This design was run with a modified .lib file in place of the original IHP SG13G2 PDK's. Gate delays, capacitances and power were changed (see the excerpt below), so these are not the results of the original IHP SG13G2. The PDK's .lef, .gds and wire RC files are unchanged.

### config.mk
export PLATFORM = ihp-sg13g2
export DESIGN_NAME = golomb_len_arbiter
export DESIGN_NICKNAME = d
export VERILOG_FILES = /design/src/rtl/golomb_len_arbiter.sv
export SDC_FILE = /design/constraint.sdc
export NUM_CORES = 1
export LEC_CHECK = 0
export ABC_AREA = 1
export BUFFER_PORTS_ARGS = -buffer_cell sg13g2_buf_2
export CAP_MARGIN = 10
export CORE_UTILIZATION = 57
export DETAILED_ROUTE_END_ITERATION = 8
export LIB_FILES = /design/modified/sg13g2_stdcell_typ_1p20V_25C.lib
export PLACE_DENSITY = 0.83
export SETUP_SLACK_MARGIN = 0.2
export SLEW_MARGIN = 20
export SYNTH_ARGS = -nofsm -noshare
export SYNTH_HDL_FRONTEND = slang
export SYNTH_SLANG_ARGS = --single-unit
export TNS_END_PERCENT = 1
### constraint.sdc
create_clock -name clk -period 1.8 [get_ports clk]
set_input_delay 0.27 -clock clk [delete_from_list [all_inputs] [get_ports clk]]
set_output_delay 0.27 -clock clk [all_outputs]
set_load 0.01 [all_outputs]
### src/rtl/golomb_len_arbiter.sv
// golomb_len_arbiter: two requesters (0 = DC path, 1 = AC run/level path) share
// one exp-Golomb codeword length unit through a round-robin arbiter.
// Results come back with the requester id after a 2-stage pipeline. The block
// also keeps a per-requester bit total for each slice and runs the
// slice start / drain / done handshake for the slice packer.
module golomb_len_arbiter #(
   parameter int TOTAL_W = 32,
   parameter int SAT_EN  = 1
) (
   input  logic               clk,
   input  logic               reset_n,
   input  logic               slice_start,
   input  logic               slice_end,
   input  logic               r0_valid,
   output logic               r0_ready,
   input  logic [31:0]        r0_val,
   input  logic [2:0]         r0_k,
   input  logic               r0_setbit,
   input  logic               r1_valid,
   output logic               r1_ready,
   input  logic [31:0]        r1_val,
   input  logic [2:0]         r1_k,
   input  logic               r1_setbit,
   output logic               res_valid,
   output logic               res_id,
   output logic [31:0]        res_len,
   output logic [31:0]        res_sum,
   output logic [TOTAL_W-1:0] total0,
   output logic [TOTAL_W-1:0] total1,
   output logic               slice_done,
   output logic               busy
);

   typedef enum logic [1:0] {ST_IDLE, ST_RUN, ST_DRAIN, ST_DONE} state_t;

   state_t      state, state_nxt;
   logic        rr_last;              // id granted most recently
   logic        grant0, grant1, accept, acc_id;
   logic [31:0] mux_val;
   logic [2:0]  mux_k;
   logic        mux_setbit;

   // stage 1: tag plus registered sum
   logic        s1_v, s1_id, s1_setbit;
   logic [32:0] s1_sum;
   logic [2:0]  s1_k;
   // stage 2: tag plus registered length and sum
   logic        s2_v, s2_id;
   logic [31:0] s2_len, s2_sum;

   logic [5:0]  s1_msb;
   logic [31:0] cw_len;

   // Bit position of the highest set bit (sum >= 1 whenever it matters).
   function automatic logic [5:0] msb_index(input logic [32:0] x);
      logic [5:0] idx;
      idx = '0;
      for (int i = 0; i < 33; i++) begin
         if (x[i]) idx = 6'(i);
      end
      return idx;
   endfunction

   // Adds a length to a total, clamping or wrapping at TOTAL_W bits.
   function automatic logic [TOTAL_W-1:0] acc_add(input logic [TOTAL_W-1:0] a,
                                                  input logic [31:0] len);
      logic [TOTAL_W:0] s;
      s = {1'b0, a} + {1'b0, TOTAL_W'(len)};
      if ((SAT_EN != 0) && s[TOTAL_W]) return '1;
      return s[TOTAL_W-1:0];
   endfunction

   // Round-robin grant, live only in RUN while no slice_end is pending.
   always_comb begin
      // NOTE: every signal gets a default first so no path leaves it unassigned (no latch).
      grant0 = 1'b0;
      grant1 = 1'b0;
      if (state == ST_RUN && !slice_end) begin
         if (r0_valid && r1_valid) begin
            if (rr_last) grant0 = 1'b1;
            else         grant1 = 1'b1;
         end else begin
            grant0 = r0_valid;
            grant1 = r1_valid;
         end
      end
   end

   assign r0_ready = grant0;
   assign r1_ready = grant1;
   assign accept   = grant0 | grant1;
   assign acc_id   = grant1;

   // Operand mux: requester 1 only when granted, otherwise requester 0's fields.
   always_comb begin
      mux_val    = r0_val;
      mux_k      = r0_k;
      mux_setbit = r0_setbit;
      if (grant1) begin
         mux_val    = r1_val;
         mux_k      = r1_k;
         mux_setbit = r1_setbit;
      end
   end

   // Exp-Golomb order-k length: 2*floor(log2(val + 2^k)) + 1 - k, plus 2 for setbit.
   assign s1_msb = msb_index(s1_sum);
   assign cw_len = {25'd0, s1_msb, 1'b0} + 32'd1 - {29'd0, s1_k} + {30'd0, s1_setbit, 1'b0};

   // FSM next state and state-decoded outputs.
   always_comb begin
      state_nxt  = state;
      slice_done = 1'b0;
      busy       = (state != ST_IDLE);
      case (state)
         ST_IDLE:  if (slice_start) state_nxt = ST_RUN;
         ST_RUN:   if (slice_end)   state_nxt = ST_DRAIN;
         ST_DRAIN: if (!s1_v && !s2_v) state_nxt = ST_DONE;
         ST_DONE: begin
            slice_done = 1'b1;
            state_nxt  = ST_IDLE;
         end
         default:  state_nxt = ST_IDLE;
      endcase
   end

   // State register and round-robin pointer.
   always_ff @(posedge clk or negedge reset_n) begin
      // NOTE: sequential state uses non-blocking assignments so every register samples pre-edge values.
      if (!reset_n) begin
         state   <= ST_IDLE;
         rr_last <= 1'b0;
      end else begin
         state <= state_nxt;
         if (accept) rr_last <= acc_id;
      end
   end

   // Two-stage pipeline carrying the {valid,id} tag alongside the unit's data.
   always_ff @(posedge clk or negedge reset_n) begin
      if (!reset_n) begin
         s1_v      <= 1'b0;
         s1_id     <= 1'b0;
         s1_sum    <= '0;
         s1_k      <= '0;
         s1_setbit <= 1'b0;
         s2_v      <= 1'b0;
         s2_id     <= 1'b0;
         s2_len    <= '0;
         s2_sum    <= '0;
      end else begin
         s1_v      <= accept;
         s1_id     <= acc_id;
         s1_sum    <= {1'b0, mux_val} + (33'd1 << mux_k);
         s1_k      <= mux_k;
         s1_setbit <= mux_setbit;
         s2_v      <= s1_v;
         s2_id     <= s1_id;
         s2_len    <= cw_len;
         s2_sum    <= s1_sum[31:0];
      end
   end

   assign res_valid = s2_v;
   assign res_id    = s2_id;
   assign res_len   = s2_v ? s2_len : 32'd0;
   assign res_sum   = s2_v ? s2_sum : 32'd0;

   // Per-requester totals: cleared by an honoured slice_start, bumped by each result.
   always_ff @(posedge clk or negedge reset_n) begin
      if (!reset_n) begin
         total0 <= '0;
         total1 <= '0;
      end else if (state == ST_IDLE && slice_start) begin
         total0 <= '0;
         total1 <= '0;
      end else if (s2_v) begin
         if (s2_id) total1 <= acc_add(total1, s2_len);
         else       total0 <= acc_add(total0, s2_len);
      end
   end

endmodule

### ihp-sg13g2_excerpts/config.mk
# Excerpt of ihp-sg13g2/config.mk
# A value set with ?= is a default, which the design's own settings replace.
export DONT_USE_CELLS += \
sg13g2_lgcp_1 \
sg13g2_sighold \
sg13g2_slgcp_1 \
sg13g2_dfrbp_2
export CORE_MARGIN ?= 17.5
export PLACE_DENSITY ?= 0.65
export MIN_ROUTING_LAYER    ?= Metal2
export MAX_ROUTING_LAYER    ?= Metal5
### ihp-sg13g2_excerpts/tech.lef
# Excerpt of ihp-sg13g2/lef/sg13g2_tech.lef
LAYER Metal1
  TYPE ROUTING ;
  DIRECTION HORIZONTAL ;
  PITCH 0.42 ;
  WIDTH 0.16 ;
END Metal1
LAYER Metal2
  TYPE ROUTING ;
  DIRECTION VERTICAL ;
  PITCH 0.48 ;
  WIDTH 0.20 ;
END Metal2
LAYER Metal3
  TYPE ROUTING ;
  DIRECTION HORIZONTAL ;
  PITCH 0.42 ;
  WIDTH 0.20 ;
END Metal3
LAYER Metal4
  TYPE ROUTING ;
  DIRECTION VERTICAL ;
  PITCH 0.48 ;
  WIDTH 0.20 ;
END Metal4
LAYER Metal5
  TYPE ROUTING ;
  DIRECTION HORIZONTAL ;
  PITCH 0.42 ;
  WIDTH 0.20 ;
END Metal5
# Excerpt of ihp-sg13g2/lef/sg13g2_stdcell.lef
SITE CoreSite
  CLASS CORE ;
  SIZE 0.48 BY 3.78 ;
END CoreSite
### ihp-sg13g2_excerpts/setRC.tcl
# Excerpt of ihp-sg13g2/setRC.tcl
# Resistance in kohm and capacitance in pF, per um of wire. Final timing uses extracted values instead.
set_layer_rc -layer Metal2 -resistance 2.53519E-03 -capacitance 1.69121E-04
set_layer_rc -layer Metal3 -resistance 1.54329E-03 -capacitance 1.82832E-04
set_layer_rc -layer Metal4 -resistance 6.31424E-04 -capacitance 1.66454E-04
set_layer_rc -layer Metal5 -resistance 6.84051E-04 -capacitance 8.57431E-05
set_wire_rc -signal -resistance 2.07259E-03 -capacitance 1.73072E-04
set_wire_rc -clock -resistance 2.48603E-03 -capacitance 1.44812E-04
### ihp-sg13g2_excerpts/modified/cells.lib
/* modified .lib (not the original values) */
/* An excerpt, not the whole library; the values are the modified ones that the flow read. Cells:
   for some kinds of gate, the type with the most instances after synthesis (run 1). It also covers
   part of the worst setup path after layout (run 1). Delay tables are given for some arcs of that
   path, cut to the rows and columns near its slews and loads. Of an arc's conditions, only those
   that set its delay on the path are kept. Further tables are examples, with their first few index
   points only. Other cells, attributes and tables are omitted. */
/* /design/modified/sg13g2_stdcell_typ_1p20V_25C.lib (modified) */
library (sg13g2_stdcell_typ_1p20V_25C) {
  delay_model : table_lookup;
  capacitive_load_unit (1,pf);
  leakage_power_unit : "1pW";
  time_unit : "1ns";
  voltage_unit : "1V";
  nom_voltage : 1.2;
  power_lut_template (POWER_7x7ds1) {
    variable_1 : input_transition_time;
    variable_2 : total_output_net_capacitance;
  }
  lu_table_template (TIMING_DELAY_7x7ds1) {
    variable_1 : input_net_transition;
    variable_2 : total_output_net_capacitance;
  }
  power_lut_template (passive_POWER_7x1ds1) {
    variable_1 : input_transition_time;
  }
  cell (sg13g2_a21oi_1) {
    area : 9.072;
    cell_leakage_power : 135.083;
    pin (Y) {
      direction : "output";
      function : "!((A1*A2)+B1)";
      timing () {
        related_pin : "A1";
        timing_sense : negative_unate;
        timing_type : combinational;
        cell_fall (TIMING_DELAY_7x7ds1) {
          index_1 ("0.0186, 0.0966, 0.174");
          index_2 ("0.001, 0.0234, 0.039");
          values ( \
            "0.0236923, 0.0805662, 0.118982", \
            "0.0411796, 0.105772, 0.144535", \
            "0.0521198, 0.127942, 0.16886" \
          );
        }
      }
    }
    pin (A1) {
      direction : "input";
      capacitance : 0.00313448;
      rise_capacitance : 0.00310536;
      fall_capacitance : 0.0031636;
    }
    pin (A2) {
      direction : "input";
      capacitance : 0.00317147;
      rise_capacitance : 0.00321965;
      fall_capacitance : 0.00312329;
    }
    pin (B1) {
      direction : "input";
      capacitance : 0.00299342;
      rise_capacitance : 0.00306675;
      fall_capacitance : 0.0029201;
    }
  }
  cell (sg13g2_and2_1) {
    area : 9.072;
    cell_leakage_power : 149.995;
    pin (X) {
      direction : "output";
      function : "(A*B)";
      timing () {
        related_pin : "A";
        timing_sense : positive_unate;
        timing_type : combinational;
        cell_rise (TIMING_DELAY_7x7ds1) {
          index_1 ("0.0186, 0.0966, 0.174");
          index_2 ("0.001, 0.0234, 0.039");
          values ( \
            "0.0583418, 0.118872, 0.157331", \
            "0.0866687, 0.148056, 0.186447", \
            "0.105258, 0.167372, 0.205962" \
          );
        }
      }
    }
    pin (A) {
      direction : "input";
      capacitance : 0.00216118;
      rise_capacitance : 0.00216271;
      fall_capacitance : 0.00215963;
    }
    pin (B) {
      direction : "input";
      capacitance : 0.0021557;
      rise_capacitance : 0.00220107;
      fall_capacitance : 0.00211033;
    }
  }
  cell (sg13g2_buf_1) {
    area : 7.2576;
    cell_leakage_power : 137.896;
    pin (X) {
      direction : "output";
      function : "A";
    }
    pin (A) {
      direction : "input";
      capacitance : 0.00174281;
      rise_capacitance : 0.0017654;
      fall_capacitance : 0.00172022;
    }
  }
  cell (sg13g2_buf_2) {
    area : 9.072;
    pin (X) {
      direction : "output";
      function : "A";
      timing () {
        related_pin : "A";
        timing_sense : positive_unate;
        timing_type : combinational;
        cell_fall (TIMING_DELAY_7x7ds1) {
          index_1 ("0.0186, 0.0966");
          index_2 ("0.001, 0.0468, 0.078");
          values ( \
            "0.0463963, 0.0931517, 0.119857", \
            "0.0739698, 0.121713, 0.148483" \
          );
        }
      }
    }
    pin (A) {
      direction : "input";
      capacitance : 0.00201683;
      rise_capacitance : 0.00205051;
      fall_capacitance : 0.00198315;
    }
  }
  cell (sg13g2_dfrbpq_1) {
    area : 48.9888;
    cell_leakage_power : 730.038;
    pin (Q) {
      direction : "output";
      function : "IQ";
    }
    pin (CLK) {
      direction : "input";
      capacitance : 0.00274198;
      rise_capacitance : 0.00293966;
      fall_capacitance : 0.00251136;
      internal_power () {
        rise_power (passive_POWER_7x1ds1) {
          index_1 ("0.0186, 0.0966, 0.174");
          values ( \
            "0.020547, 0.0198285, 0.0198776" \
          );
        }
      }
    }
    pin (D) {
      direction : "input";
      capacitance : 0.00140542;
      rise_capacitance : 0.00139543;
      fall_capacitance : 0.00141542;
    }
    pin (RESET_B) {
      direction : "input";
      capacitance : 0.00503579;
      rise_capacitance : 0.00504562;
      fall_capacitance : 0.0050276;
    }
    ff (IQ,IQN) {
      clear : "RESET_B'";
      clocked_on : "CLK";
      next_state : "D";
    }
  }
  cell (sg13g2_dfrbpq_2) {
    area : 50.8032;
    pin (Q) {
      direction : "output";
      function : "IQ";
      timing () {
        related_pin : "CLK";
        timing_sense : non_unate;
        timing_type : rising_edge;
        cell_rise (TIMING_DELAY_7x7ds1) {
          index_1 ("0.0186, 0.0966, 0.174");
          index_2 ("0.001, 0.0468, 0.078");
          values ( \
            "0.113886, 0.162687, 0.192307", \
            "0.139419, 0.188214, 0.217811", \
            "0.156886, 0.20567, 0.23524" \
          );
        }
      }
    }
    pin (CLK) {
      direction : "input";
      capacitance : 0.00275127;
      rise_capacitance : 0.00294928;
      fall_capacitance : 0.00252025;
    }
    pin (D) {
      direction : "input";
      capacitance : 0.00140905;
      rise_capacitance : 0.0013992;
      fall_capacitance : 0.00141891;
    }
    pin (RESET_B) {
      direction : "input";
      capacitance : 0.00507941;
      rise_capacitance : 0.00508967;
      fall_capacitance : 0.00507087;
    }
    ff (IQ,IQN) {
      clear : "RESET_B'";
      clocked_on : "CLK";
      next_state : "D";
    }
  }
  cell (sg13g2_inv_1) {
    area : 5.4432;
    cell_leakage_power : 64.8933;
    pin (Y) {
      direction : "output";
      function : "!(A)";
    }
    pin (A) {
      direction : "input";
      capacitance : 0.00298215;
      rise_capacitance : 0.00303597;
      fall_capacitance : 0.00292834;
    }
  }
  cell (sg13g2_inv_4) {
    area : 10.8864;
    pin (Y) {
      direction : "output";
      function : "!(A)";
      timing () {
        related_pin : "A";
        timing_sense : negative_unate;
        timing_type : combinational;
        cell_fall (TIMING_DELAY_7x7ds1) {
          index_1 ("0.0186, 0.0966");
          index_2 ("0.001, 0.0936");
          values ( \
            "0.0138249, 0.0612972", \
            "0.0271833, 0.100025" \
          );
        }
      }
    }
    pin (A) {
      direction : "input";
      capacitance : 0.0116699;
      rise_capacitance : 0.0118792;
      fall_capacitance : 0.0114606;
    }
  }
  cell (sg13g2_mux2_1) {
    area : 18.144;
    cell_leakage_power : 381.825;
    pin (X) {
      direction : "output";
      function : "(!S*A0)+(S*A1)";
      timing () {
        related_pin : "A0";
        timing_sense : positive_unate;
        timing_type : combinational;
        cell_rise (TIMING_DELAY_7x7ds1) {
          index_1 ("0.0186, 0.0966, 0.174");
          index_2 ("0.001, 0.0234, 0.039");
          values ( \
            "0.0567666, 0.107509, 0.139404", \
            "0.0822841, 0.133266, 0.16523", \
            "0.0996486, 0.151272, 0.183339" \
          );
        }
      }
    }
    pin (A0) {
      direction : "input";
      capacitance : 0.00319763;
      rise_capacitance : 0.00324646;
      fall_capacitance : 0.00314879;
    }
    pin (A1) {
      direction : "input";
      capacitance : 0.0033173;
      rise_capacitance : 0.00336594;
      fall_capacitance : 0.00326867;
    }
    pin (S) {
      direction : "input";
      capacitance : 0.00580786;
      rise_capacitance : 0.00586108;
      fall_capacitance : 0.00575463;
    }
  }
  cell (sg13g2_nand2_1) {
    area : 7.2576;
    cell_leakage_power : 126.743;
    pin (Y) {
      direction : "output";
      function : "!(A*B)";
    }
    pin (A) {
      direction : "input";
      capacitance : 0.00256848;
      rise_capacitance : 0.0026056;
      fall_capacitance : 0.00253136;
    }
    pin (B) {
      direction : "input";
      capacitance : 0.00265053;
      rise_capacitance : 0.00275547;
      fall_capacitance : 0.00254558;
    }
  }
  cell (sg13g2_nand3_1) {
    area : 9.072;
    pin (Y) {
      direction : "output";
      function : "!(A*B*C)";
      timing () {
        related_pin : "A";
        timing_sense : negative_unate;
        timing_type : combinational;
        cell_fall (TIMING_DELAY_7x7ds1) {
          index_1 ("0.0186, 0.0966, 0.174");
          index_2 ("0.001, 0.0234, 0.039");
          values ( \
            "0.0325079, 0.13338, 0.202246", \
            "0.0513712, 0.16064, 0.229899", \
            "0.0633686, 0.186723, 0.257353" \
          );
        }
      }
    }
    pin (A) {
      direction : "input";
      capacitance : 0.002563;
      rise_capacitance : 0.00259501;
      fall_capacitance : 0.00253098;
    }
    pin (B) {
      direction : "input";
      capacitance : 0.00267845;
      rise_capacitance : 0.00277227;
      fall_capacitance : 0.00258462;
    }
    pin (C) {
      direction : "input";
      capacitance : 0.00265146;
      rise_capacitance : 0.00275922;
      fall_capacitance : 0.0025437;
    }
  }
  cell (sg13g2_nor2_1) {
    area : 7.2576;
    cell_leakage_power : 126.044;
    pin (Y) {
      direction : "output";
      function : "!(A+B)";
      internal_power () {
        related_pin : "B";
        rise_power (POWER_7x7ds1) {
          index_1 ("0.0186, 0.0966");
          index_2 ("0.001, 0.0234");
          values ( \
            "0.00242614, 0.00287993", \
            "0.00233554, 0.00260482" \
          );
        }
      }
    }
    pin (A) {
      direction : "input";
      capacitance : 0.00301027;
      rise_capacitance : 0.00298206;
      fall_capacitance : 0.00303849;
    }
    pin (B) {
      direction : "input";
      capacitance : 0.00288987;
      rise_capacitance : 0.00296284;
      fall_capacitance : 0.00281689;
    }
  }
  cell (sg13g2_nor3_2) {
    area : 16.3296;
    pin (Y) {
      direction : "output";
      function : "!(A+B+C)";
      timing () {
        related_pin : "B";
        timing_sense : negative_unate;
        timing_type : combinational;
        cell_rise (TIMING_DELAY_7x7ds1) {
          index_1 ("0.0186, 0.0966, 0.174");
          index_2 ("0.001, 0.0468");
          values ( \
            "0.0349367, 0.145473", \
            "0.0481915, 0.161184", \
            "0.0560547, 0.175324" \
          );
        }
      }
    }
    pin (A) {
      direction : "input";
      capacitance : 0.00570209;
      rise_capacitance : 0.00563697;
      fall_capacitance : 0.00576722;
    }
    pin (B) {
      direction : "input";
      capacitance : 0.00569428;
      rise_capacitance : 0.00569265;
      fall_capacitance : 0.00569591;
    }
    pin (C) {
      direction : "input";
      capacitance : 0.00551613;
      rise_capacitance : 0.00568572;
      fall_capacitance : 0.00534653;
    }
  }
  cell (sg13g2_o21ai_1) {
    area : 9.072;
    cell_leakage_power : 115.242;
    pin (Y) {
      direction : "output";
      function : "!((A1+A2)*B1)";
      timing () {
        related_pin : "A1";
        timing_sense : negative_unate;
        timing_type : combinational;
        cell_rise (TIMING_DELAY_7x7ds1) {
          index_1 ("0.0186, 0.0966, 0.174");
          index_2 ("0.001, 0.0234, 0.039");
          values ( \
            "0.0360944, 0.120759, 0.178731", \
            "0.0514881, 0.138257, 0.196383", \
            "0.0614974, 0.153233, 0.211571" \
          );
        }
      }
      internal_power () {
        related_pin : "B1";
        rise_power (POWER_7x7ds1) {
          index_1 ("0.0186, 0.0966, 0.174");
          index_2 ("0.001, 0.0234");
          values ( \
            "0.00184697, 0.00240706", \
            "0.00167971, 0.00214965", \
            "0.00184142, 0.00199189" \
          );
        }
      }
    }
    pin (A1) {
      direction : "input";
      capacitance : 0.00377614;
      rise_capacitance : 0.00387988;
      fall_capacitance : 0.00367239;
    }
    pin (A2) {
      direction : "input";
      capacitance : 0.00374147;
      rise_capacitance : 0.00395084;
      fall_capacitance : 0.0035321;
    }
    pin (B1) {
      direction : "input";
      capacitance : 0.00359479;
      rise_capacitance : 0.00369557;
      fall_capacitance : 0.003494;
    }
  }
  cell (sg13g2_or4_1) {
    area : 14.5152;
    cell_leakage_power : 142.725;
    pin (X) {
      direction : "output";
      function : "(A+B+C+D)";
      timing () {
        related_pin : "A";
        timing_sense : positive_unate;
        timing_type : combinational;
        cell_rise (TIMING_DELAY_7x7ds1) {
          index_1 ("0.0186, 0.0966");
          index_2 ("0.001, 0.0234, 0.039");
          values ( \
            "0.060795, 0.123472, 0.163238", \
            "0.099567, 0.162106, 0.201886" \
          );
        }
      }
    }
    pin (A) {
      direction : "input";
      capacitance : 0.00305366;
      rise_capacitance : 0.0030692;
      fall_capacitance : 0.00303812;
    }
    pin (B) {
      direction : "input";
      capacitance : 0.00294664;
      rise_capacitance : 0.00298805;
      fall_capacitance : 0.00290523;
    }
    pin (C) {
      direction : "input";
      capacitance : 0.00290798;
      rise_capacitance : 0.00296814;
      fall_capacitance : 0.00284784;
    }
    pin (D) {
      direction : "input";
      capacitance : 0.0028111;
      rise_capacitance : 0.00293415;
      fall_capacitance : 0.00268805;
    }
  }
  cell (sg13g2_xnor2_1) {
    area : 14.5152;
    cell_leakage_power : 317.47;
    pin (Y) {
      direction : "output";
      function : "!(A^B)";
      timing () {
        related_pin : "B";
        timing_sense : positive_unate;
        timing_type : combinational;
        when : "A";
        cell_rise (TIMING_DELAY_7x7ds1) {
          index_1 ("0.0186, 0.0966");
          index_2 ("0.001, 0.0234");
          values ( \
            "0.0367588, 0.0728438", \
            "0.0541787, 0.0910775" \
          );
        }
      }
    }
    pin (A) {
      direction : "input";
      capacitance : 0.00477852;
      rise_capacitance : 0.00480673;
      fall_capacitance : 0.00475031;
    }
    pin (B) {
      direction : "input";
      capacitance : 0.00432506;
      rise_capacitance : 0.00434317;
      fall_capacitance : 0.00430696;
    }
  }
}
(results with the modified .lib)
# Cells and area after synthesis (run 1), for the excerpt's cell types
# synth_cell_usage
cell_type,n,total_area_um2
nor2_1,227,1647.5
dfrbpq_1,148,7250.3
o21ai_1,139,1261.0
nand2_1,133,965.3
inv_1,108,587.9
a21oi_1,75,680.4
xnor2_1,74,1074.1
buf_1,69,500.8
buf_2,11,99.8
nand3_1,8,72.6
nor3_2,6,98.0
and2_1,4,36.3
mux2_1,3,54.4
or4_1,3,43.5
inv_4,1,10.9
other types (18),274,3008.2
total,1283,17390.9

# Worst setup path after layout (run 1), arc by arc
# Loads are pin plus wire capacitance. Wire resistance can move a delay away from a plain table lookup.
# layout_path_start
kind,reg2reg
launch_clk_at_ns,0.2406
# layout_path_arcs
cell_type,pins,edge_in_out,wire_delay_in_ns,input_transition_ns,fanout,output_load_pF,cell_delay_ns
dfrbpq_2,CLK -> Q,rise -> rise,0.0000,0.0178,3,0.0195,0.1333
inv_4,A -> Y,rise -> fall,0.0001,0.0353,3,0.0119,0.0228
nor3_2,B -> Y,fall -> rise,0.0001,0.0150,2,0.0152,0.0684
buf_8,A -> X,rise -> rise,0.0001,0.0681,5,0.0222,0.0670
a21oi_1,A1 -> Y,rise -> fall,0.0004,0.0200,1,0.0148,0.0589
nor2_2,B -> Y,fall -> rise,0.0003,0.0616,2,0.0207,0.0586
nand2_2,B -> Y,rise -> fall,0.0004,0.0569,4,0.0245,0.0735
nor3_2,A -> Y,fall -> rise,0.0006,0.0673,2,0.0096,0.0669
a21oi_2,A1 -> Y,rise -> fall,0.0001,0.0520,2,0.0141,0.0465
nor2b_2,A -> Y,fall -> rise,0.0001,0.0374,3,0.0193,0.0492
nor2b_2,A -> Y,rise -> fall,0.0004,0.0519,2,0.0160,0.0270
nor3_2,A -> Y,fall -> rise,0.0002,0.0221,2,0.0149,0.0717
nor2b_2,A -> Y,rise -> fall,0.0003,0.0678,2,0.0096,0.0248
nor3_2,B -> Y,fall -> rise,0.0001,0.0172,2,0.0100,0.0564
nor3_2,B -> Y,rise -> fall,0.0001,0.0525,3,0.0136,0.0295
nor4_2,A -> Y,fall -> rise,0.0001,0.0278,2,0.0098,0.0902
nand3_1,A -> Y,rise -> fall,0.0001,0.0774,2,0.0104,0.0919
nor4_2,D -> Y,fall -> rise,0.0001,0.0831,2,0.0089,0.0703
nand3_1,A -> Y,rise -> fall,0.0001,0.0741,2,0.0137,0.1063
nor4_2,D -> Y,fall -> rise,0.0002,0.1012,2,0.0073,0.0682
nand3_1,A -> Y,rise -> fall,0.0001,0.0692,2,0.0059,0.0679
buf_2,A -> X,fall -> fall,0.0000,0.0573,4,0.0214,0.0810
nor3_2,C -> Y,fall -> rise,0.0001,0.0345,1,0.0108,0.0516
xnor2_1,B -> Y,rise -> rise,0.0002,0.0568,1,0.0035,0.0494
# layout_capture
arrival_ns,1.7762
required_ns,1.9603
path_slack_ns,0.1841

(results with the modified .lib)
==> impl_metrics.csv, run 1 <==
group,metric,value,unit
floorplan,die_x,210,um
route,drtIter0Drc,613,
sta,max_freq,619,MHz
pwr,p_seq_share,56.5,%
sta,final-setup-viol-count,0,
clock_tree,clk_path_buf_depth,3,
sta,rsz0062_at_grt,"yes",
pwr,ir_drop,16.0,mV
route,dr_wl_metal3,15100,um
sta,relSlewSlack,88.2,%
sta,slew_viol_final,0,
route,post_drt_wl_per_cell,23.0,um
sta,worst_slew_pin_slew,0.295,ns
sta,fin_crit,1.62,ns
sta,hold-worst-slack,0.129,ns
finish,drive_above_1_share,21.2,%
run_status,status,"finished, violations left",
grt,grt.overflow.total,0,
pwr,p_switching,0.00238,W
floorplan,initial_core_util,58.7,%
run,maxCapViolCount,0,
floorplan,rows,45,
grt,grt_pass1_wl,55700,um
sta,clock_skew,0.00544,ns
worst_setup_path,start_kind,"flip-flop",
yosys,syn_avg_cell_area,13.6,um2
worst_setup_path,worstPathMaxFanout,5,
floorplan,tapCellCount,0,
finish,final_common_cell,"buf_2",
yosys,yosys-mux-area-fraction,0.313,%
clock_tree,numCtsBuffers,49,
yosys,synth.top_cell.area_share,41.7,%
yosys,synth_cells,1283,
clock_tree,clock_latency,0.24,ns
yosys,yosysWarnings,1,
route,drcViolationCount,0,
route,via_per_inst,5.64,
yosys,ys_seq_elements,148,
worst_setup_path,crit_required,1.96,ns
floorplan,die-height,210,um
clock_tree,htree_num_levels,5,
worst_setup_path,r2r_slack,0.18,ns
route,ant_nets,0,
finish,nets,1675,
finish,multiInputGateArea,0.00889,mm2
worst_setup_path,cp-end-kind,"flip-flop",
yosys,synth_top_area_cell,"dfrbpq_1",
yosys,synth_area,0.0174,mm2
finish,antennaDiodeCount,0,
sta,period_share,89.8,%
pwr,clkPwrFrac,30.2,%
place,portBuffers,211,
sta,drv_fanout,1,
pwr,p_comb_share,13.4,%
yosys,synth_comb_area_leader,"simple AND/OR/NAND/NOR gates",
worst_setup_path,critical_path_class,"reg2reg",
sta,fin_ws,0.184,ns
route,wl_metal2,20200,um
worst_setup_path,arrival,1.78,ns
yosys,synth_xor_area_share,11.1,%
clock_tree,cts.sinks,148,
finish,syn2layout_area_growth,23.3,%
place,dp_hpwl,27500,um
sta,hold_viol,0,
clock_tree,cts_root_buffer,"buf_8",
route,finalWirelength,36900,um
pwr,power.density,800,mW/mm2
worst_setup_path,rr_worst_depth,23,
yosys,yosys-top-cells-area,"dfrbpq_1 42%, nor2_1 9.5%, o21ai_1 7.3%",
pwr,internal_power,0.0148,W
place,dpl_worst_slack,-0.0659,ns
clock_tree,tritoncts,"done",
yosys,yosysSeqAreaShare,41.7,%
place,gp_congestion,0.585,
floorplan,ios,212,
finish,instances_no_fill,1607,
hold_path,hold_depth,0,
finish,mostFrequentLayoutCells,"225 x buf_2, 222 x nor2_1, 147 x dfrbpq_1, 139 x o21ai_1",
clock_tree,clk_pin_slew,0.02,ns
pwr,leakagePower,913,nW
yosys,synth_simple_gate_area_share,27.3,%
yosys,synth_compound_area_share,11.9,%
run_status,violations,"fanout limit",
route,wl_metal4,1610,um
yosys,synth_flop_cell,"dfrbpq_1",
floorplan,core_area,0.0296,mm2
route,via_count,9064,
grt,grt_max_degree,17,
route,drt_pre_antenna_iters,5,
pwr,swShare,13.9,%
finish,regArea,0.00725,mm2
hold_path,hold_path.class,"reg2reg",
place,dp_cells,1507,
grt,grt_pass1_vias,8673,
yosys,ys_types,33,
grt,antenna_found_initial,0,
finish,nFillCells,1380,
floorplan,dieArea,0.0440,mm2
yosys,syn_nets,1361,
grt,grtUsageTotal,10.7,%
worst paths after layout:
check,startpoint,endpoint
setup reg to reg,state[0],s1_sum[30]
hold / removal,s1_id,res_id
min in group asynchronous,reset_n,total0[24]
hold reg to reg,s1_id,res_id
setup / recovery,state[0],s1_sum[30]
max in group asynchronous,reset_n,s1_sum[1]
final cells by class:
type,instances,share of cell area [%]
multi-input cells,938,41.4
flip-flops and latches,148,33.8
repair buffers,350,14.1
clock buffers,61,7.82
inverters,110,2.87
what timing repair did:
action	4_1_cts	5_1_grt
setup endpoints to repair	51	72
cloned	0	0
setup buffers	7	32
hold buffers	0	0
pin swaps	5	20
gates resized for setup	7	33
sequential cells by signal (all words and copies together), names as in the netlist:
signal,flops
s2_sum,32
rr_last,1
state,2
total0,32
s1_setbit,1
s1_sum,33
s2_len,8
s1_k,3
s1_id,1
res_valid,1
s1_v,1
total1,32
res_id,1
synth_stat cells (8+ instances only):
library cell and n:
nor2_1 227, dfrbpq_1 148, o21ai_1 139, nand2_1 133, nor2b_1 126, inv_1 108, a21oi_1 75, xnor2_1 74
buf_1 69, xor2_1 59, nor3_1 38, buf_2 11, nand2b_1 8, nand3_1 8
layer usage:
metal   up-vias  track usage [%]  share of wire [%]
Metal5        -                0              0.011
Metal4        2            0.280                4.3
Metal3      250             15.9                 41
Metal2     4013             27.9                 55
Metal1     4799                -                  -
worst max-delay path: stages (launching register included):
cell      delay (ns)
dfrbpq_2        0.13
inv_4           0.02
nor3_2          0.07
buf_8           0.07
a21oi_1         0.06
nor2_2          0.06
nand2_2         0.07
nor3_2          0.07
a21oi_2         0.05
nor2b_2         0.05
nor2b_2         0.03
nor3_2          0.07
nor2b_2         0.02
nor3_2          0.06
nor3_2          0.03
nor4_2          0.09
nand3_1         0.09
nor4_2          0.07
nand3_1         0.11
nor4_2          0.07
nand3_1         0.07
buf_2           0.08
nor3_2          0.05
xnor2_1         0.05
metrics by stage:
stage / power [W] / area, um2 / utilization (%) / TNS, ns
finish: 0.0172 / 21500 / 72.4 / 0
global route: 0.0176 / 21500 / 72.4 / 0
CTS: 0.0171 / 21100 / 71.1 / 0
detailed placement: 0.0119 / 19300 / 65.2 / -0.288
global placement: 0.0118 / 19300 / 65.2 / 0
floorplan: 0.0112 / 17400 / - / 0
power by group through the flow:
stage	clock network [W]	logic (W)	registers, W
2_1_floorplan	0	0.00151	0.00965
3_3_place_gp	0	0.00210	0.00971
3_5_place_dp	0	0.00215	0.00972
4_1_cts	0.00520	0.00218	0.00968
5_1_grt	0.00537	0.00249	0.00973
6_report	0.00517	0.00229	0.00969
logic make-up after synthesis:
logic type      Yosys count
mux                       3
compound gates          224
buf+inv                 197
simple gates            578
xor+xnor                133
flops                   148
Note: power is estimated with default switching activity, not from simulation.
==> run 2: changes to the inputs <==
--- a/config.mk
+++ b/config.mk
@@ -12,7 +12,7 @@
 export DETAILED_ROUTE_END_ITERATION = 8
 export LIB_FILES = /design/modified/sg13g2_stdcell_typ_1p20V_25C.lib
 export PLACE_DENSITY = 0.83
-export SETUP_SLACK_MARGIN = 0.2
+export SETUP_SLACK_MARGIN = 0.05
 export SLEW_MARGIN = 20
 export SYNTH_ARGS = -nofsm -noshare
 export SYNTH_HDL_FRONTEND = slang
(results with the modified .lib)
==> impl_metrics.csv, run 2 (synthesized netlist as in run 1, its figures left out) <==
group,metric,value,unit
clock_tree,tritoncts,"done",
place,dp_hpwl,28100,um
finish,mostFrequentLayoutCells,"228 x buf_2, 223 x nor2_1, 147 x dfrbpq_1, 139 x o21ai_1, 129 x nand2_1",
floorplan,initial_core_util,58.7,%
floorplan,tapCellCount,0,
clock_tree,clock_latency,0.24,ns
route,finalWirelength,36600,um
grt,grtUsageTotal,10.7,%
sta,worst_slew_pin_slew,0.284,ns
worst_setup_path,path_cells,"inv_4 > nor3_2 > nand2_2 > buf_2 > nor2b_2 > nor2_2 > buf_1 > buf_1 > buf_1 > nor4_2 > nor2_1 > nor2b_2 > nor3_2 > nor3_2 > nor4_2 > nand3_1 > nor4_2 > nand3_1 > nor4_2 > nand3_1 > buf_2 > nor4_2 > xnor2_1",
clock_tree,cts.sinks,148,
route,ant_nets,0,
floorplan,core_area,0.0296,mm2
place,placed_area,0.0193,mm2
floorplan,rows,45,
route,dr_wl_metal3,14700,um
sta,relSlewSlack,88.7,%
floorplan,die-height,210,um
route,drtIter0Drc,558,
sta,rsz0062_at_grt,"yes",
run,maxCapViolCount,0,
worst_setup_path,critical_path_class,"reg2reg",
finish,post-route-util,71.7,%
grt,grt_pass1_wl,56200,um
sta,clock_skew,0.00453,ns
clock_tree,clk_pin_slew,0.02,ns
worst_setup_path,start_kind,"flip-flop",
floorplan,die_x,210,um
finish,drive_above_1_share,21.0,%
finish,final_common_cell,"buf_2",
place,portBuffers,211,
finish,antennaDiodeCount,0,
sta,max_freq,568,MHz
route,wl_metal2,20400,um
finish,nets,1654,
floorplan,ios,212,
finish,nFillCells,1415,
clock_tree,numCtsBuffers,49,
hold_path,hold_depth,0,
clock_tree,clk_path_buf_depth,3,
finish,largest_reg_flops,33,
place,gp_congestion,0.576,
finish,finish.instance_area,0.0212,mm2
run_status,status,"finished, violations left",
clock_tree,htree_num_levels,5,
grt,grt_pass1_vias,8612,
sta,drv_fanout,1,
worst_setup_path,cp.buffers_inverters,6,
worst_setup_path,cp-end-kind,"flip-flop",
route,wl_metal4,1530,um
grt,antenna_found_initial,0,
sta,fin_crit,1.76,ns
route,drt_pre_antenna_iters,4,
grt,grt_max_degree,17,
sta,period_share,97.8,%
worst_setup_path,arrival,1.92,ns
run_status,violations,"fanout limit",
worst_setup_path,rr_worst_depth,23,
sta,hold_viol,0,
finish,largest_register,"s1_sum",
finish,syn2layout_area_growth,22.2,%
grt,grt.overflow.total,0,
hold_path,hold_path.class,"reg2reg",
sta,slew_viol_final,0,
worst_setup_path,crit_top_cell,"nor4_2",
pwr,power.density,806,mW/mm2
clock_tree,cts_root_buffer,"buf_8",
worst_setup_path,crit_family,"simple AND/OR/NAND/NOR gates",
floorplan,dieArea,0.0440,mm2
pwr,leakagePower,922,nW
route,post_drt_wl_per_cell,23.1,um
worst_setup_path,cpPeakStageDelay,0.13,ns
worst_setup_path,worst-path-stages,23,
route,via_count,9023,
route,drcViolationCount,0,
sta,final-setup-viol-count,0,
route,via_per_inst,5.69,
worst_setup_path,crit_required,1.96,ns
worst_setup_path,worstPathMaxFanout,6,
pwr,ir_drop,14.4,mV
worst_setup_path,worst_path_max_delay_cell,"dfrbpq_2",
sta,hold-worst-slack,0.130,ns
-- run 2: final timing paths --
check / startpoint / endpoint / slack [ns]
worst max-delay path: state[0] / s1_sum[31] / 0.04
worst min-delay path: s1_id / res_id / 0.13
worst max register to register: state[0] / s1_sum[31] / 0.04
worst min register to register: s1_id / res_id / 0.13
max in group asynchronous: reset_n / s1_sum[6] / 1.05
min in group asynchronous: reset_n / total0[28] / 0.21
-- run 2: power breakdown --
part           switching, W  internal, W
logic               0.00109      0.00116
clock network       0.00106      0.00412
registers          0.000236      0.00946
total               0.00239       0.0147
-- run 2: layout make-up --
class	instances	area, um2	share of cell area [%]
Inverter	110	608	2.86
Clock buffer	61	1680	7.90
Timing Repair Buffer	329	2850	13.4
Sequential cell	148	7250	34.1
Multi-Input combinational cell	938	8860	41.7
-- run 2: worst register-to-register path, delay by kind of cell (launching register included) --
family        cells  stage delay, ns
simple gates     16            1.16
buf+inv           6            0.32
flops             1            0.13
xor+xnor          1            0.05
-- run 2: what timing repair did --
| action | in CTS | in global routing |
|---|---|---|
| resized for setup | 0 | 26 |
| hold buffers | 0 | 0 |
| setup buffers | 0 | 20 |
| setup endpoints to repair | 0 | 64 |
-- run 2: stage by stage --
| stage | instances | worst slack (ns) | setup TNS (ns) | total power, W |
|---|---|---|---|---|
| 3_3_place_gp | 1505 | 0.0164 | 0 | 0.0118 |
| 4_1_cts | 1566 | 0.0647 | 0 | 0.0171 |
| 5_1_grt | 1586 | -0.0879 | -0.410 | 0.0176 |
| 2_1_floorplan | 1283 | 0.157 | 0 | 0.0112 |
| 3_5_place_dp | 1505 | -0.103 | -0.502 | 0.0119 |
| 6_report | 1586 | 0.0399 | 0 | 0.0171 |
-- run 2: routing by layer --
layer   global-route usage [%]  share of wire, %  vias to the layer above
Metal5                       0                 0                        -
Metal3                    15.5                40                      252
Metal4                   0.280               4.2                        0
Metal1                       -                 -                     4765
Metal2                    28.7                56                     4006
==> run 3: changes to the inputs <==
--- a/config.mk
+++ b/config.mk
@@ -8,10 +8,10 @@
 export ABC_AREA = 1
 export BUFFER_PORTS_ARGS = -buffer_cell sg13g2_buf_2
 export CAP_MARGIN = 10
-export CORE_UTILIZATION = 57
+export CORE_UTILIZATION = 51
 export DETAILED_ROUTE_END_ITERATION = 8
 export LIB_FILES = /design/modified/sg13g2_stdcell_typ_1p20V_25C.lib
-export PLACE_DENSITY = 0.83
+export PLACE_DENSITY = 0.78
 export SETUP_SLACK_MARGIN = 0.05
 export SLEW_MARGIN = 20
 export SYNTH_ARGS = -nofsm -noshare
==> constraint.sdc (replaced) <==
create_clock -name clk -period 1.5 [get_ports clk]
set_input_delay 0.225 -clock clk [delete_from_list [all_inputs] [get_ports clk]]
set_output_delay 0.225 -clock clk [all_outputs]
set_load 0.01 [all_outputs]
(results with the modified .lib)
==> impl_metrics.csv, run 3 (synthesized netlist as in run 1, its figures left out) <==
group,metric,value,unit
run_status,status,"finished, violations left",
run_status,violations,"fanout limit, setup timing",
run,maxCapViolCount,0,
worst_setup_path,arrival,1.67,ns
clock_tree,tritoncts,"done",
pwr,leakagePower,1170,nW
worst_setup_path,rr_worst_depth,23,
finish,antennaDiodeCount,0,
finish,mostFrequentLayoutCells,"229 x buf_2, 207 x nor2_1, 176 x buf_1, 144 x dfrbpq_1, 139 x o21ai_1",
floorplan,core_area,0.0334,mm2
sta,slew_viol_final,0,
clock_tree,clock_latency,0.25,ns
route,finalWirelength,37300,um
place,portBuffers,211,
clock_tree,clk_path_buf_depth,3,
sta,clock_skew,0.00745,ns
sta,worst_slew_pin_slew,0.200,ns
sta,max_freq,664,MHz
route,ant_nets,0,
finish,largest_register,"s1_sum",
sta,drv_fanout,1,
clock_tree,cts_root_buffer,"buf_8",
worst_setup_path,cp.buffers_inverters,3,
floorplan,die_x,220,um
sta,rsz0062_at_grt,"yes",
worst_setup_path,crit_top_cell,"nor3_2",
grt,grt_pass1_wl,57900,um
worst_setup_path,cp-end-kind,"flip-flop",
grt,grtUsageTotal,10.1,%
worst_setup_path,worst-path-stages,23,
sta,fin_ws,-0.00531,ns
sta,hold_viol,0,
grt,grt.overflow.total,0,
finish,drive_above_1_share,23.0,%
clock_tree,numCtsBuffers,49,
hold_path,hold_path.class,"in2reg",
worst_setup_path,start_kind,"flip-flop",
grt,grt_max_degree,17,
floorplan,initial_core_util,52.0,%
worst_setup_path,worstPathMaxFanout,7,
hold_path,hold_depth,3,
place,dpl_worst_slack,-0.124,ns
sta,fin_crit,1.51,ns
route,drtIter0Drc,507,
clock_tree,cts_hold_buf,0,
clock_tree,cts.sinks,148,
sta,relSlewSlack,92.0,%
worst_setup_path,worst_path_max_delay_cell,"dfrbpq_2",
pwr,power.density,939,mW/mm2
worst_setup_path,critical_path_class,"reg2reg",
grt,grt_pass1_vias,9020,
floorplan,tapCellCount,0,
sta,final-setup-viol-count,1,
worst_setup_path,cpPeakStageDelay,0.14,ns
floorplan,rows,48,
worst_setup_path,path_cells,"inv_4 > nor3_2 > nand2_2 > buf_2 > nand2_2 > nand2b_2 > nor3_2 > a21oi_2 > nor2b_2 > nor2b_2 > nor3_2 > nor2b_2 > nor3_2 > nor3_2 > nor4_2 > nand3_1 > nor4_2 > nand3_1 > nor4_2 > nand3_1 > buf_2 > nor4_2 > nor2b_1",
finish,final_common_cell,"buf_2",
finish,syn2layout_area_growth,27.1,%
clock_tree,htree_num_levels,5,
route,drt_pre_antenna_iters,4,
clock_tree,clk_pin_slew,0.02,ns
worst_setup_path,crit_family,"simple AND/OR/NAND/NOR gates",
finish,nets,1735,
sta,period_share,100,%
worst_setup_path,crit_required,1.66,ns
place,dp_hpwl,29100,um
finish,nFillCells,1718,
route,drcViolationCount,0,
route,via_per_inst,5.51,
pwr,ir_drop,12.2,mV
place,gp_congestion,0.576,
grt,antenna_found_initial,0,
floorplan,die-height,220,um
floorplan,dieArea,0.0483,mm2
route,via_count,9179,
floorplan,ios,212,
sta,hold-worst-slack,0.102,ns
finish,largest_reg_flops,33,
route,post_drt_wl_per_cell,22.4,um
## run 3: cell types whose count changed in the layout (fill, tap and decap cells not counted), sizes merged
cell  before  now
buf      390  471
## run 3: layer usage
metal,vias to the layer above,GRT usage [%],wire [um],part of all wire (%)
Metal5,-,0,0,0
Metal4,0,0.155,1360,3.6
Metal3,247,15.0,15100,40
Metal2,4017,26.3,20900,56
Metal1,4915,-,-,-
## run 3: metrics by stage
step / std cells / power (W) / util (%) / TNS [ns] / instance area (um2)
after floorplan: 1283 / 0.0134 / - / -0.477 / 17400
after global placement: 1604 / 0.0144 / 59.9 / -1.03 / 20000
after detailed placement: 1604 / 0.0145 / 59.9 / -3.07 / 20000
after CTS: 1666 / 0.0207 / 65.1 / -0.0768 / 21800
after global routing: 1667 / 0.0213 / 66.1 / -1.73 / 22100
final: 1667 / 0.0208 / 66.1 / -0.00531 / 22100
## run 3: final timing paths
path | startpoint | to | slack [ns]
max reg2reg | state[0] | s1_sum[32] | -0.005
min reg2reg | s1_sum[0] | s2_sum[0] | 0.12
max in group asynchronous | reset_n | s2_sum[17] | 0.88
max | state[0] | s1_sum[32] | -0.005
min in group asynchronous | reset_n | total1[9] | 0.15
min | slice_end | state[1] | 0.10
## run 3: cell type report
class                   count  area (um2)  share of cell area [%]
multi-input cells         938        9070                    41.0
flip-flops and latches    148        7260                    32.8
inverters                 110         615                    2.78
clock buffers              61        1680                    7.59
repair buffers            410        3490                    15.8
## run 3: where the power goes
part / switching, W / internal (W)
Sequential: 0.000274 / 0.0114
Clock: 0.00127 / 0.00494
Combinational: 0.00138 / 0.00153
## run 3: timing repair
| item | CTS | global route |
|---|---|---|
| setup buffers | 1 | 1 |
| resized for setup | 14 | 63 |
| pin swaps | 5 | 11 |
| endpoints found under the setup margin | 69 | 79 |
## run 3: worst min-delay path: stages
cell and delay [ns]:
buf_2 0.05, nor2_1 0.03, nor3_1 0.02
